`src/rtl/cam_pkg.sv`:
```
// Shared definitions for the camera write path of the VGA frame buffer.
//   - default stored frame geometry
//   - bit positions used to reduce an RGB565 byte pair to RGB111
//   - capture FSM state encoding
//   - rgb565_to_111(): HI/LO camera bytes -> {R,G,B} buffer word
package cam_pkg;

  localparam int CAM_X_DEF = 256;
  localparam int CAM_Y_DEF = 256;

  // HI byte = R4..R0 G5..G3, LO byte = G2..G0 B4..B0.
  // Only the MSB of each colour survives the reduction.
  localparam int R_MSB_HI = 7;  // R4 in HI byte
  localparam int G_MSB_HI = 2;  // G5 in HI byte
  localparam int B_MSB_LO = 4;  // B4 in LO byte

  typedef enum logic [2:0] {
    WAIT_FRAME = 3'd0,
    WAIT_LINE  = 3'd1,
    BYTE_LO    = 3'd2,
    BYTE_HI    = 3'd3,
    FRAME_END  = 3'd4
  } cam_state_e;

  function automatic logic [2:0] rgb565_to_111(input logic [7:0] hi, input logic [7:0] lo);
    return {hi[R_MSB_HI], hi[G_MSB_HI], lo[B_MSB_LO]};
  endfunction

endpackage

```
`src/rtl/cam_sync_edge.sv`:
```
// Two-flop synchroniser for one asynchronous camera control line, followed
// by a third flop so that level changes can be reported as one-cycle pulses.
// Ports:
//   clk_i   system clock
//   rst_ni  asynchronous active-low reset
//   d_i     asynchronous input
//   lvl_o   synchronised level
//   rise_o  one-cycle pulse on a synchronised 0->1 change
//   fall_o  one-cycle pulse on a synchronised 1->0 change
module cam_sync_edge (
  input  logic clk_i,
  input  logic rst_ni,
  input  logic d_i,
  output logic lvl_o,
  output logic rise_o,
  output logic fall_o
);

  // [0] metastability stage, [1] synchronised level, [2] previous level
  logic [2:0] sh_q;

  always_ff @(posedge clk_i or negedge rst_ni) begin
    if (!rst_ni) sh_q <= '0;
    else         sh_q <= {sh_q[1:0], d_i};
  end

  assign lvl_o  = sh_q[1];
  assign rise_o =  sh_q[1] & ~sh_q[2];
  assign fall_o = ~sh_q[1] &  sh_q[2];

endmodule

```
`src/rtl/cam_frame_writer.sv`:
```
// Write side of the VGA frame buffer. Oversamples an OV7670-style camera
// interface in the system clock domain, assembles RGB565 byte pairs, reduces
// each pixel to RGB111 and writes it to the buffer at its raster address.
// Ports:
//   clk           system clock (at least 4x cam_pclk)
//   rst           asynchronous active-low reset
//   cam_pclk      camera pixel clock (asynchronous)
//   cam_vsync     camera frame sync, high = vertical blank
//   cam_href      camera line valid, high = active bytes
//   cam_data      camera byte
//   buf_addr      buffer write address {row, col}
//   buf_data      buffer write data {R,G,B}
//   buf_regwrite  one-cycle write strobe per stored pixel
//   frame_done    one-cycle pulse after a complete frame was stored
//   overflow      sticky flag: pixels were clipped in the current frame
module cam_frame_writer
  import cam_pkg::*;
#(
  parameter int CAM_SCREEN_X = CAM_X_DEF,
  parameter int CAM_SCREEN_Y = CAM_Y_DEF,
  parameter int AW           = $clog2(CAM_SCREEN_X * CAM_SCREEN_Y),
  parameter int DW           = 3
) (
  input  logic          clk,
  input  logic          rst,
  input  logic          cam_pclk,
  input  logic          cam_vsync,
  input  logic          cam_href,
  input  logic [7:0]    cam_data,
  output logic [AW-1:0] buf_addr,
  output logic [DW-1:0] buf_data,
  output logic          buf_regwrite,
  output logic          frame_done,
  output logic          overflow
);

  localparam int XW = $clog2(CAM_SCREEN_X);
  localparam int YW = $clog2(CAM_SCREEN_Y);

  // Counters carry one extra bit so they can sit at X / Y once the visible
  // area is exhausted instead of wrapping back into it.
  localparam logic [XW:0] COL_LIM = (XW+1)'(CAM_SCREEN_X);
  localparam logic [YW:0] ROW_LIM = (YW+1)'(CAM_SCREEN_Y);

  // ---------------------------------------------------------------------------
  // Synchronisers. cam_data goes through the same two stages as the control
  // lines so that data_s2_q is the byte seen alongside the synced pclk edge.
  // ---------------------------------------------------------------------------
  logic pclk_rise, pclk_lvl_unused, pclk_fall_unused;
  logic href_lvl, href_rise_unused, href_fall;
  logic vs_lvl_unused, vs_rise, vs_fall;
  logic [7:0] data_s1_q, data_s2_q;

  cam_sync_edge u_sync_pclk (
    .clk_i (clk), .rst_ni (rst), .d_i (cam_pclk),
    .lvl_o (pclk_lvl_unused), .rise_o (pclk_rise), .fall_o (pclk_fall_unused)
  );

  cam_sync_edge u_sync_href (
    .clk_i (clk), .rst_ni (rst), .d_i (cam_href),
    .lvl_o (href_lvl), .rise_o (href_rise_unused), .fall_o (href_fall)
  );

  cam_sync_edge u_sync_vsync (
    .clk_i (clk), .rst_ni (rst), .d_i (cam_vsync),
    .lvl_o (vs_lvl_unused), .rise_o (vs_rise), .fall_o (vs_fall)
  );

  always_ff @(posedge clk or negedge rst) begin
    if (!rst) begin
      data_s1_q <= '0;
      data_s2_q <= '0;
    end else begin
      data_s1_q <= cam_data;
      data_s2_q <= data_s1_q;
    end
  end

  // ---------------------------------------------------------------------------
  // Capture FSM and datapath
  // ---------------------------------------------------------------------------
  cam_state_e    state_q, state_d;
  logic [XW:0]   col_q, col_d;
  logic [YW:0]   row_q, row_d;
  logic [7:0]    hi_q, hi_d;
  logic [AW-1:0] addr_q, addr_d;
  logic [DW-1:0] data_q, data_d;
  logic          we_q, we_d;
  logic          done_q, done_d;
  logic          ovf_q, ovf_d;

  logic          byte_stb;   // camera byte valid this cycle
  logic          line_end;   // href has gone low (edge, or seen low at a strobe)
  logic          in_bounds;  // current col/row lies inside the stored area
  logic [YW:0]   row_inc;    // saturating row + 1

  assign byte_stb  = pclk_rise &  href_lvl;
  assign line_end  = href_fall | (pclk_rise & ~href_lvl);
  assign in_bounds = (col_q < COL_LIM) && (row_q < ROW_LIM);
  assign row_inc   = (row_q >= ROW_LIM) ? row_q : row_q + 1'b1;

  always_ff @(posedge clk or negedge rst) begin
    if (!rst) state_q <= WAIT_FRAME;
    else      state_q <= state_d;
  end

  always_comb begin
    state_d = state_q;
    col_d   = col_q;
    row_d   = row_q;
    hi_d    = hi_q;
    addr_d  = addr_q;
    data_d  = data_q;
    we_d    = 1'b0;
    done_d  = 1'b0;
    ovf_d   = ovf_q;

    unique case (state_q)
      WAIT_FRAME: begin
        if (vs_fall) begin
          row_d   = '0;
          col_d   = '0;
          ovf_d   = 1'b0;
          state_d = WAIT_LINE;
        end
      end

      WAIT_LINE: begin
        if (vs_rise) begin
          state_d = FRAME_END;
        end else if (byte_stb) begin
          hi_d    = data_s2_q;
          state_d = BYTE_LO;
        end else if (href_fall) begin
          // href pulse that carried no bytes still consumes a row
          row_d = row_inc;
          col_d = '0;
        end
      end

      BYTE_LO: begin
        if (vs_rise) begin
          state_d = WAIT_FRAME;  // frame aborted mid-line
        end else if (byte_stb) begin
          if (in_bounds) begin
            we_d   = 1'b1;
            addr_d = AW'({row_q[YW-1:0], col_q[XW-1:0]});
            data_d = DW'(rgb565_to_111(hi_q, data_s2_q));
            col_d  = col_q + 1'b1;
          end else begin
            ovf_d  = 1'b1;
          end
          state_d = BYTE_HI;
        end else if (line_end) begin
          // odd byte count: the lone HI byte is discarded
          row_d   = row_inc;
          col_d   = '0;
          state_d = WAIT_LINE;
        end
      end

      BYTE_HI: begin
        if (vs_rise) begin
          state_d = WAIT_FRAME;
        end else if (byte_stb) begin
          hi_d    = data_s2_q;
          state_d = BYTE_LO;
        end else if (line_end) begin
          row_d   = row_inc;
          col_d   = '0;
          state_d = WAIT_LINE;
        end
      end

      FRAME_END: begin
        // only a frame that filled every stored line is reported
        done_d  = (row_q >= ROW_LIM);
        state_d = WAIT_FRAME;
      end

      default: state_d = WAIT_FRAME;
    endcase
  end

  always_ff @(posedge clk or negedge rst) begin
    if (!rst) begin
      col_q  <= '0;
      row_q  <= '0;
      hi_q   <= '0;
      addr_q <= '0;
      data_q <= '0;
      we_q   <= 1'b0;
      done_q <= 1'b0;
      ovf_q  <= 1'b0;
    end else begin
      col_q  <= col_d;
      row_q  <= row_d;
      hi_q   <= hi_d;
      addr_q <= addr_d;
      data_q <= data_d;
      we_q   <= we_d;
      done_q <= done_d;
      ovf_q  <= ovf_d;
    end
  end

  // Address and data are held after a write, so they are stable throughout
  // the single strobe cycle.
  assign buf_addr     = addr_q;
  assign buf_data     = data_q;
  assign buf_regwrite = we_q;
  assign frame_done   = done_q;
  assign overflow     = ovf_q;

endmodule
```
`config.mk`:
```
export PLATFORM = ihp-sg13g2
export DESIGN_NAME = cam_frame_writer
export DESIGN_NICKNAME = d
export VERILOG_FILES = /design/src/rtl/cam_pkg.sv /design/src/rtl/cam_sync_edge.sv /design/src/rtl/cam_frame_writer.sv
export SDC_FILE = /design/constraint.sdc
export NUM_CORES = 1
export LEC_CHECK = 0
export ABC_CLOCK_PERIOD_IN_PS = 1700
export BUFFER_PORTS_ARGS = -buffer_cell sg13g2_buf_2
export CORE_MARGIN = 25
export CORE_UTILIZATION = 50
export CTS_CLUSTER_SIZE = 7
export DETAILED_ROUTE_END_ITERATION = 12
export PLACE_DENSITY = 0.72
export SLEW_MARGIN = 25
export SYNTH_ARGS = -nofsm -noshare
export SYNTH_HDL_FRONTEND = slang
export SYNTH_HIERARCHICAL = 1
export SYNTH_SLANG_ARGS = --single-unit
```
`constraint.sdc`:
```
create_clock -name clk -period 1.7 [get_ports clk]
set_input_delay 0.255 -clock clk [delete_from_list [all_inputs] [get_ports clk]]
set_output_delay 0.255 -clock clk [all_outputs]
set_load 0.01 [all_outputs]
```
# After elaboration in Yosys (flattened, before gate mapping)
# Index checks and enable logic that the tools add are counted.
# classes
add_sub_neg	2
magnitude_cmp	3
n_eq_ne	18
muxes	38
bitwise_logic	12
reduce_logical	13
# op_table
operator	n
two-way mux 9 bit	17
one-hot mux 9 bit (4 select lines)	1
one-hot mux 9 bit (3 select lines)	1
two-way mux 3 bit	8
inequality test 2 bit (second input constant)	10
adder 9 x 1 -> 9 bit (second input constant)	2
less-than comparator 9 bit (second input constant)	2
one-hot mux 3 bit (4 select lines)	1
greater-or-equal comparator 9 bit (second input constant)	1
two-way mux 1 bit	9
AND reduction 9 bit	1
AND reduction 8 bit	1
bitwise AND 1 bit	6
equality test 3 x 2 -> 1 bit (second input constant)	2
inverter 1 bit	5
AND reduction 5 bit	1
inequality test 2 x 1 -> 1 bit (second input constant)	2
AND reduction 4 bit	1
nonzero test 4 bit	1
OR reduction 2 bit	2
equality test 3 x 1 -> 1 bit (second input constant)	1
equality test 3 bit (second input constant)	1
zero test 3 bit	1
inequality test 3 x 2 -> 1 bit (second input constant)	1
8 further kinds	8
# word_totals
ff_bits	76
inputBits	13
output_inout_bits	22
wordCells	100

# Depth between registers and ports, before layout
# Gate-level depths: netlist (run 1).
# depth
ltp_word	8
ltp_mapped	8
mapped_depth_nobuf	6

# Modules after synthesis
# The synthesis (run 1) kept the hierarchy.
# by_module_without_submodules
module	n_inst	cells_each	area_per_inst_um2	seq_area_each_um2
cam_frame_writer	1	229	4446.9	2498.4
cam_sync_edge	3	5	165.1	147.0

# Worst setup path before layout (run 1)
# OpenSTA, ideal clock, no wires.
# synth_timing
kind	reg-to-reg
start	register u_sync_pclk.sh_q[1]
end	register addr_q[8], in the netlist buf_addr[8]
setup_ns	0.122
arrival_time_ns	1.136
required_ns	1.578
slack_ns	0.442
stages_incl_launch_ff	7
path_buffers	1
synth_period_minus_slack_ns	1.258
cell_sequence	dfrbpq_1 nor2b_1 and2_1 nand2b_1 nor3_2 buf_8 mux2_1
# synth_between
elab_chain_len	3
# synth_rtl
element	line	source
from (decl)	cam_sync_edge.sv:20	logic [2:0] sh_q;
from (signal assigned)	cam_sync_edge.sv:24	else sh_q <= {sh_q[1:0], d_i};
bitwise AND 1 bit	cam_sync_edge.sv:28	assign rise_o = sh_q[1] & ~sh_q[2];
net pclk_rise	cam_frame_writer.sv:49	logic pclk_rise, pclk_lvl_unused, pclk_fall_unused;
bitwise AND 1 bit	cam_frame_writer.sv:97	assign byte_stb = pclk_rise & href_lvl;
AND reduction 4 bit (no line)	--	
to (signal assigned)	cam_frame_writer.sv:199	addr_q <= addr_d;
to (decl)	cam_frame_writer.sv:86	logic [AW-1:0] addr_q, addr_d;
# The timed path passes the listed nets, and every way through them passes these cells.
# A chain may end at the register's enable or synchronous reset.

# Worst setup path after layout (run 1)
# layout_timing
start	register u_sync_pclk.sh_q[1]
end	register row_q[2]
# layout_between
elab_chain_len	5
word_cells_on_any_way	8
classes_between	3 x eq/ne; 4 x bitwise; 1 x reduce/logical
# layout_rtl
element	line	source
bitwise AND 1 bit (*)	cam_sync_edge.sv:28	
net pclk_rise	cam_frame_writer.sv:49	
bitwise AND 1 bit	cam_frame_writer.sv:98	assign line_end = href_fall | (pclk_rise & ~href_lvl);
OR 1 bit	cam_frame_writer.sv:98	
inequality test 2 x 1 -> 1 bit (no line)	--	
AND reduction 8 bit (no line) (*)	--	
to (signal assigned)	cam_frame_writer.sv:197	row_q <= row_d;
to (decl)	cam_frame_writer.sv:84	logic [YW:0] row_q, row_d;
# The timed path passes the listed nets; every way through them passes the cells marked *.

==> flow_metrics.py, run 1 <==
metrics = {
    "run_status": {
        "status": "complete, but fails checks",
        "violations": "max-fanout violations",
    },
    "critical_path": {
        "crit_buf_inv": 2,
        "r2r_setup_slack_ns": 0.17,
        "cpMaxStageDelayCell": "nor2b_1",
        "worstSetupPathType": "flip-flop to flip-flop",
        "critPathMaxStageDelay_ns": 0.23,
        "cp_max_fo": 8,
        "crit_path_cell_trace": "nor2b_1 > nor2b_2 > o21ai_1 > a221oi_1 > buf_1 > buf_1 > a21oi_1 > o21ai_1",
        "crit_path_end_kind": "flip-flop",
        "critPathTopFamily": "simple AND/OR/NAND/NOR gates",
        "worstPathArrival_ns": 1.73,
        "required_ns": 1.89,
        "critPathLaunchType": "flip-flop",
    },
    "detailed_routing": {
        "initialDrtViolationCount": 118,
        "drc": 0,
        "wl_metal3_mm": 3.44,
        "wl_metal2_mm": 4.03,
        "vias_per_cell": 6.00,
        "drt-total-wl_mm": 7.54,
        "ant_nets": 0,
        "wl_per_cell_um": 23.8,
        "metal4_length_um": 67,
        "dr.pass1.iters": 4,
        "num_vias": 1901,
    },
    "sta": {
        "skew_ns": 0.00575,
        "whs_ns": 0.138,
        "drv_slew": 0,
        "fin_crit_sh_pct": 90.1,
        "hold_viol": 0,
        "drv_fanout": 1,
        "max-slew-margin-rel_pct": 87.8,
        "grt_setup_unrepaired": "no",
        "tightest_slew_ns": 0.307,
        "worst_slack_ns": 0.168,
        "finalSetupTns_ns": 0,
        "max_freq_mhz": 653,
        "setup-violations-final": 0,
        "period_needed_ns": 1.53,
    },
    "clock_tree": {
        "cts_buffers": 17,
        "clk_pin_slew_ns": 0.03,
        "cts_root_buf": "buf_4",
        "clock_latency_ns": 0.33,
        "htreeDepth": 4,
        "post-cts-setup-buffers": 0,
        "numClockSinks": 60,
        "clockBufferDepth": 2,
        "cts_tree": "built",
    },
    "logic_synthesis": {
        "synthesis.instances": 242,
        "syn_avg_cell_area_um2": 20.3,
        "syn_area_um2": 4920,
        "yosysWarnings": 6,
        "syn-num-nets": 255,
    },
    "floorplan": {
        "die_y_um": 149,
        "die_w_um": 149,
        "ios": 35,
        "die_area_um2": 22300,
        "core_area_um2": 9300,
        "start_util_pct": 53.0,
        "row_count": 25,
        "num_tap_cells": 0,
    },
    "power_and_ir_drop": {
        "power.total_mw": 3.55,
        "vdd_drop_max_mv": 5.95,
        "power.density_nw_per_um2": 616,
        "p_leak_nw": 259,
    },
    "final_layout": {
        "syn2layout_area_growth_pct": 17.1,
        "layout.nets": 328,
        "drive_above_1_share_pct": 18.3,
        "final_common_cell": "dfrbpq_1",
        "layout_common_cells": "60 x dfrbpq_1, 30 x buf_2, 25 x buf_1",
        "fin_cells": 317,
        "n_antenna_cell": 0,
    },
    "grt": {
        "grtUsageTotal_pct": 5.09,
        "grt_pass1_vias": 2060,
        "grt_pass1_wl_mm": 12.4,
        "grt_antenna_before_repair": 0,
        "grt_overflow": 0,
        "grt_max_degree": 17,
    },
    "job": {
        "max_cap_viol_count": 0,
    },
    "placement": {
        "placedCellCount": 290,
        "gp_congestion": 0.481,
        "dpl_worst_slack_ns": 0.183,
        "io_buffers": 29,
        "hpwl_mm": 5.60,
    },
    "worst_hold_path": {
        "hp-class": "primary input to async pin",
    },
}
[routing by layer]
layer	share of wire (%)	vias to the layer above	GRT usage [%]
Metal5	0	-	0
Metal4	0.89	0	0
Metal1	-	1048	-
Metal2	53	838	12.5
Metal3	46	15	8.33
[cell type report]
type | instances | area, um2
Fill cell | 453 | 3530
Sequential cell | 60 | 2940
Multi-Input combinational cell | 167 | 1820
Timing Repair Buffer | 61 | 552
Clock buffer | 17 | 392
Inverter | 8 | 43.5
Clock inverter | 4 | 21.8
[worst paths after layout]
check,start,endpoint,depth (start not counted)
setup / recovery,u_sync_pclk/sh_q[1]$_DFF_PN0_,row_q[2]$_DFFE_PN0P_,8
hold / removal,rst,buf_data[2]$_DFFE_PN0P_,1
setup reg to reg,u_sync_pclk/sh_q[1]$_DFF_PN0_,row_q[2]$_DFFE_PN0P_,8
hold reg to reg,u_sync_href/sh_q[0]$_DFF_PN0_,u_sync_href/sh_q[1]$_DFF_PN0_,0
max in group asynchronous,rst,u_sync_pclk/sh_q[1]$_DFF_PN0_,3
min in group clk,u_sync_href/sh_q[0]$_DFF_PN0_,u_sync_href/sh_q[1]$_DFF_PN0_,0
[state kept, by name (all words and copies together) (netlist names), 2 cells and up]
name               cells
buf_addr              16
col_q                  9
row_q                  9
buf_data               3
data_s1_q              3
data_s2_q              3
state_q                3
u_sync_href/sh_q       3
u_sync_pclk/sh_q       3
u_sync_vsync/sh_q      3
hi_q                   2
[stage by stage]
stage / util [%] / cell area [um2]
global route: 62.0 / 5760
floorplan: - / 4920
global placement: 56.5 / 5250
detailed placement: 56.5 / 5250
CTS: 60.9 / 5670
finish: 62.0 / 5760
[what timing repair did]
item                                   4_1_cts  5_1_grt
resized for setup                            0        0
hold buffers                                 0        6
endpoints found under the hold margin        0        6
[report_power, final]
group,internal (mW),total (mW),switching (mW)
combinational,0.158,0.342,0.184
clock,0.713,1.09,0.381
sequential,2.05,2.11,0.0650
total,2.92,3.55,0.631
Note: power is estimated with default switching activity, not from simulation.
==> inputs of run 2 (changes only) <==
--- a/config.mk
+++ b/config.mk
@@ -5,11 +5,10 @@
 export SDC_FILE = /design/constraint.sdc
 export NUM_CORES = 1
 export LEC_CHECK = 0
-export ABC_CLOCK_PERIOD_IN_PS = 1700
+export ABC_CLOCK_PERIOD_IN_PS = 1800
 export BUFFER_PORTS_ARGS = -buffer_cell sg13g2_buf_2
 export CORE_MARGIN = 25
 export CORE_UTILIZATION = 50
-export CTS_CLUSTER_SIZE = 7
 export DETAILED_ROUTE_END_ITERATION = 12
 export PLACE_DENSITY = 0.72
 export SLEW_MARGIN = 25
==> constraint.sdc (replaced) <==
create_clock -name clk -period 1.8 [get_ports clk]
set_input_delay 0.27 -clock clk [delete_from_list [all_inputs] [get_ports clk]]
set_output_delay 0.27 -clock clk [all_outputs]
set_load 0.01 [all_outputs]
==> run 2 against run 1 <==
The run still ends with max-fanout violations unresolved. Setup slack improved by 0.0069 ns. Highest routed layer unchanged. Hold slack better by 0.032 ns. Flip-flop and latch count did not move. Critical path type unchanged. Sequential share of layout area is the same.
==> flow_metrics.py, run 2 (same netlist as run 1, synthesis figures left out) <==
metrics = {
    "clock_tree": {
        "numClockSinks": 60,
        "htreeDepth": 4,
        "clockBufferDepth": 2,
        "clock_latency_ns": 0.33,
        "cts_resized": 0,
        "cts_tree": "built",
        "cts_buffers": 17,
        "clk_pin_slew_ns": 0.03,
        "cts_root_buf": "buf_4",
        "post-cts-setup-buffers": 0,
    },
    "placement": {
        "hpwl_mm": 5.78,
        "gp_congestion": 0.481,
        "placedCellCount": 290,
        "place_area_um2": 5250,
        "io_buffers": 29,
    },
    "detailed_routing": {
        "vias_per_cell": 6.19,
        "ant_nets": 0,
        "num_vias": 1961,
        "drt-total-wl_mm": 7.77,
        "initialDrtViolationCount": 126,
        "metal4_length_um": 84,
        "wl_metal2_mm": 4.28,
        "wl_metal3_mm": 3.40,
        "wl_per_cell_um": 24.5,
        "dr.pass1.iters": 4,
        "drc": 0,
    },
    "power_and_ir_drop": {
        "vdd_drop_max_mv": 5.18,
        "p_leak_nw": 255,
        "power.density_nw_per_um2": 584,
        "power.total_mw": 3.37,
    },
    "sta": {
        "whs_ns": 0.170,
        "fin_crit_sh_pct": 90.3,
        "setup-violations-final": 0,
        "hold_viol": 0,
        "period_needed_ns": 1.62,
        "skew_ns": 0.00354,
        "drv_slew": 0,
        "grt_setup_unrepaired": "no",
        "finalSetupTns_ns": 0,
        "max_freq_mhz": 615,
        "drv_fanout": 1,
        "max-slew-margin-rel_pct": 82.4,
        "tightest_slew_ns": 0.442,
    },
    "critical_path": {
        "crit_path_cell_trace": "nor2b_1 > nor2b_2 > o21ai_1 > a221oi_1 > buf_2 > nand4_1 > nand2b_1",
        "cpMaxStageDelayCell": "a221oi_1",
        "reg2reg_to": "row_q[4]$_DFFE_PN0P_",
        "required_ns": 2.01,
        "reg2reg_depth": 7,
        "r2r_setup_slack_ns": 0.18,
        "worstPathArrival_ns": 1.84,
        "cp_max_fo": 8,
        "critPathMaxStageDelay_ns": 0.39,
        "critPathCapture": "row_q[4]$_DFFE_PN0P_",
        "worstSetupPathType": "flip-flop to flip-flop",
        "critPathLaunchType": "flip-flop",
        "crit_path_end_kind": "flip-flop",
        "startpoint": "u_sync_pclk/sh_q[1]$_DFF_PN0_",
        "timing.rr.start": "u_sync_pclk/sh_q[1]$_DFF_PN0_",
    },
    "final_layout": {
        "n_antenna_cell": 0,
        "multiInputGateArea_um2": 1820,
        "syn2layout_area_growth_pct": 17.1,
        "drive_above_1_share_pct": 18.3,
        "ff_latch_area_um2": 2940,
        "layout.nets": 328,
        "design_area_um2": 5760,
        "layout_common_cells": "60 x dfrbpq_1, 30 x buf_2, 25 x buf_1",
        "final_common_cell": "dfrbpq_1",
        "num-fill-cells": 471,
        "largest_reg_flops": 16,
        "fin_cells": 317,
    },
    "floorplan": {
        "die_area_um2": 22300,
        "ios": 35,
        "row_count": 25,
        "core_area_um2": 9300,
        "num_tap_cells": 0,
        "start_util_pct": 53.0,
        "die_y_um": 149,
        "die_w_um": 149,
    },
    "run_status": {
        "violations": "max-fanout violations",
        "status": "complete, but fails checks",
    },
    "worst_hold_path": {
        "hp-class": "primary input to async pin",
    },
    "grt": {
        "grt_antenna_before_repair": 0,
        "grt_pass1_vias": 2036,
        "grt_overflow": 0,
        "grtUsageTotal_pct": 5.30,
        "grt_max_degree": 17,
        "grt_pass1_wl_mm": 12.8,
    },
    "job": {
        "max_cap_viol_count": 0,
    },
}
==> run 2: cell counts in the layout (fill, tap and decap cells not counted) <==
Identical to the previous run, type by type.
==> run 2: metal layers <==
| metal | global-route usage [%] | up-vias | part of all wire (%) |
|---|---|---|---|
| Metal1 | - | 1050 | - |
| Metal2 | 13.3 | 882 | 55 |
| Metal3 | 8.43 | 29 | 44 |
| Metal4 | 0 | 0 | 1.1 |
| Metal5 | 0 | - | 0 |
==> run 2: through the flow <==
stage	util, %	setup slack (ns)
3_5_place_dp	56.5	0.183
3_3_place_gp	56.5	0.217
4_1_cts	60.9	0.180
5_1_grt	62.0	0.000287
2_1_floorplan	-	0.556
6_report	62.0	0.175
==> run 2: cell type report <==
type,count,area share (%)
Inverter,8,0.755
Clock inverter,4,0.378
Multi-Input combinational cell,167,31.5
Sequential cell,60,51.0
Clock buffer,17,6.80
Timing Repair Buffer,61,9.57
==> run 2: where the power goes <==
group | total (mW) | switching [mW] | internal, mW
registers | 2.00 | 0.0640 | 1.93
logic | 0.326 | 0.176 | 0.149
clock network | 1.04 | 0.369 | 0.675
==> run 2: worst min-delay path by stage <==
stage	endpoint	slack, ns	cells past startpoint	startpoint
after floorplan	data_s2_q[2]$_DFF_PN0_	0.18	0	data_s1_q[2]$_DFF_PN0_
after global placement	data_s2_q[7]$_DFF_PN0_	0.19	0	data_s1_q[7]$_DFF_PN0_
after CTS	data_s1_q[2]$_DFF_PN0_	0.01	1	cam_data[2]
after detailed placement	u_sync_pclk/sh_q[1]$_DFF_PN0_	0.19	0	u_sync_pclk/sh_q[0]$_DFF_PN0_
final	buf_addr[15]$_DFFE_PN0P_	0.17	1	rst
after global routing	buf_addr[15]$_DFFE_PN0P_	0.14	1	rst
==> run 2: critical path, delay by kind of cell, from the launching register on <==
family	cells	cell delay, ns
DFF	1	0.17
and+or+nand+nor	4	0.63
buffers and inverters	1	0.23
AOI/OAI and AO/OA	2	0.48
==> run 2: timing repair <==
item / 4_1_cts / 5_1_grt
hold endpoints to repair: 0 / 6
hold buffers: 0 / 6
setup endpoints to repair: 0 / 3
==> inputs of run 3 (changes only) <==
--- a/config.mk
+++ b/config.mk
@@ -9,6 +9,7 @@
 export BUFFER_PORTS_ARGS = -buffer_cell sg13g2_buf_2
 export CORE_MARGIN = 25
 export CORE_UTILIZATION = 50
+export CTS_BUF_LIST = sg13g2_buf_4
 export DETAILED_ROUTE_END_ITERATION = 12
 export PLACE_DENSITY = 0.72
 export SLEW_MARGIN = 25
==> run 3 against run 2 <==
Register-to-register slack gained 0.08 ns. Cell count shrank 0.95%. Combinational power is essentially flat. Utilization shrank 2.4 points. Count of clock-buffer cells in the layout is the same. Hold slack lost 0.094 ns. The flow still finishes with violations (max-fanout violations). Highest routed layer unchanged. Setup slack gained 0.084 ns.
==> flow_metrics.py, run 3 (same netlist as run 1, synthesis figures left out) <==
metrics = {
    "clock_tree": {
        "cts_buffers": 17,
        "cts_root_buf": "buf_4",
        "clk_pin_slew_ns": 0.04,
        "htreeDepth": 4,
        "cts_tree": "built",
        "numClockSinks": 60,
        "clockBufferDepth": 2,
        "clock_latency_ns": 0.28,
        "cts_hold_buf": 0,
    },
    "sta": {
        "max_freq_mhz": 649,
        "drv_slew": 0,
        "skew_ns": 0.00558,
        "finalSetupTns_ns": 0,
        "setup-violations-final": 0,
        "period_needed_ns": 1.54,
        "tightest_slew_ns": 0.363,
        "drv_fanout": 1,
        "grt_setup_unrepaired": "no",
        "hold_viol": 0,
        "max-slew-margin-rel_pct": 85.5,
        "fin_crit_sh_pct": 85.6,
    },
    "floorplan": {
        "core_area_um2": 9300,
        "start_util_pct": 53.0,
        "ios": 35,
        "num_tap_cells": 0,
        "row_count": 25,
        "die_area_um2": 22300,
        "die_w_um": 149,
        "die_y_um": 149,
    },
    "power_and_ir_drop": {
        "p_sw_share_pct": 18.4,
        "power.density_nw_per_um2": 536,
        "vdd_drop_max_mv": 4.92,
        "power.total_mw": 2.97,
        "clkPwrFrac_pct": 22.0,
        "p_int_mw": 2.43,
        "seqPwrFrac_pct": 67.0,
        "p_leak_nw": 261,
        "power_frac_comb_pct": 10.9,
        "p_sw_uw": 548,
    },
    "worst_hold_path": {
        "hp-class": "primary input to flip-flop",
        "holdCritStartpoint": "cam_data[2]",
        "min_to": "data_s1_q[2]$_DFF_PN0_",
        "hold_depth": 1,
    },
    "critical_path": {
        "r2r_setup_slack_ns": 0.26,
        "reg2reg_to": "buf_data[0]$_DFFE_PN0P_",
        "timing.rr.start": "u_sync_pclk/sh_q[1]$_DFF_PN0_",
        "reg2reg_depth": 6,
        "crit_path_end_kind": "flip-flop",
        "required_ns": 1.96,
        "worstPathArrival_ns": 1.70,
        "cp_max_fo": 8,
        "critPathLaunchType": "flip-flop",
        "worstSetupPathType": "flip-flop to flip-flop",
    },
    "grt": {
        "grt_antenna_before_repair": 0,
        "grtUsageTotal_pct": 5.26,
        "grt_overflow": 0,
        "grt_pass1_vias": 2053,
        "grt_max_degree": 17,
        "grt_pass1_wl_mm": 12.8,
    },
    "final_layout": {
        "drive_above_1_share_pct": 18.8,
        "n_antenna_cell": 0,
        "largest_reg_flops": 16,
        "syn2layout_area_growth_pct": 12.6,
        "final_common_cell": "dfrbpq_1",
        "layout_common_cells": "60 x dfrbpq_1, 31 x buf_2, 27 x buf_1",
        "layout.nets": 325,
    },
    "detailed_routing": {
        "vias_per_cell": 6.14,
        "num_vias": 1928,
        "drt-total-wl_mm": 7.75,
        "ant_nets": 0,
        "dr.pass1.iters": 4,
        "drc": 0,
        "wl_per_cell_um": 24.7,
        "initialDrtViolationCount": 144,
    },
    "placement": {
        "hpwl_mm": 5.78,
        "gp_congestion": 0.481,
        "io_buffers": 29,
    },
    "job": {
        "max_cap_viol_count": 0,
    },
    "run_status": {
        "violations": "max-fanout violations",
        "status": "complete, but fails checks",
    },
}
==> run 3: cell types whose count changed in the layout (fill, tap and decap cells not counted) <==
cell           previous run  this run
buf_4                     1        17
buf_8                    16         0
dlygate4sd3_1             6         0
buf_1                    25        27
buf_2                    30        31
==> run 3: critical path: stages, from the launching register on <==
cell and delay [ns]:
dfrbpq_1 0.18, nor2b_1 0.23, and2_1 0.20, nand2b_1 0.11
nor3_2 0.18, buf_1 0.29, mux2_2 0.24
==> run 3: layer usage <==
metal / wire (um) / share of wire [%] / vias to the layer above / track usage [%]
Metal3: 3410 / 44 / 21 / 8.36
Metal4: 58 / 0.75 / 0 / 0
Metal2: 4270 / 55 / 869 / 13.2
Metal1: - / - / 1038 / -
Metal5: 0 / 0 / - / 0
==> run 3: how the worst max path moves through the flow <==
stage / end / depth (start not counted) / slack [ns] / startpoint
floorplan: buf_addr[8]$_DFFE_PN0P_ / 6 / 0.56 / u_sync_pclk/sh_q[1]$_DFF_PN0_
global placement: row_q[1]$_DFFE_PN0P_ / 7 / 0.22 / u_sync_pclk/sh_q[1]$_DFF_PN0_
detailed placement: row_q[1]$_DFFE_PN0P_ / 7 / 0.18 / u_sync_pclk/sh_q[1]$_DFF_PN0_
CTS: row_q[4]$_DFFE_PN0P_ / 7 / 0.18 / u_sync_pclk/sh_q[1]$_DFF_PN0_
global route: buf_data[1]$_DFFE_PN0P_ / 6 / 0.12 / u_sync_pclk/sh_q[1]$_DFF_PN0_
finish: buf_data[0]$_DFFE_PN0P_ / 6 / 0.26 / u_sync_pclk/sh_q[1]$_DFF_PN0_
==> run 3: repair_timing <==
action / 4_1_cts / 5_1_grt
gates resized for setup: 0 / 0
endpoints found under the hold margin: 0 / 0
endpoints found under the setup margin: 0 / 4
setup buffers: 0 / 3
==> run 3: through the flow <==
stage / utilization [%] / setup WS [ns] / cell area, um2 / instances / hold slack (ns)
floorplan: - / 0.556 / 4920 / 242 / 0.184
global placement: 56.5 / 0.217 / 5250 / 290 / 0.185
detailed placement: 56.5 / 0.183 / 5250 / 290 / 0.186
CTS: 59.4 / 0.184 / 5520 / 311 / 0.0546
global route: 59.6 / 0.117 / 5540 / 314 / 0.0284
finish: 59.6 / 0.259 / 5540 / 314 / 0.0762
==> run 3: power by group through the flow <==
stage               sequential, mW  combinational (mW)  clock, mW
floorplan                     1.99               0.243          0
detailed placement            2.01               0.316          0
global placement              2.01               0.309          0
finish                        1.99               0.325      0.656
CTS                           2.00               0.318      0.676
global route                  2.01               0.361      0.728
==> run 3: cell type report <==
class	instances	area, um2
inverter	8	43.5
clock inverter	4	21.8
multi-input combinational	167	1820
clock buffer	17	247
fill	492	3750
sequential	60	2940
timing repair buffer	58	477
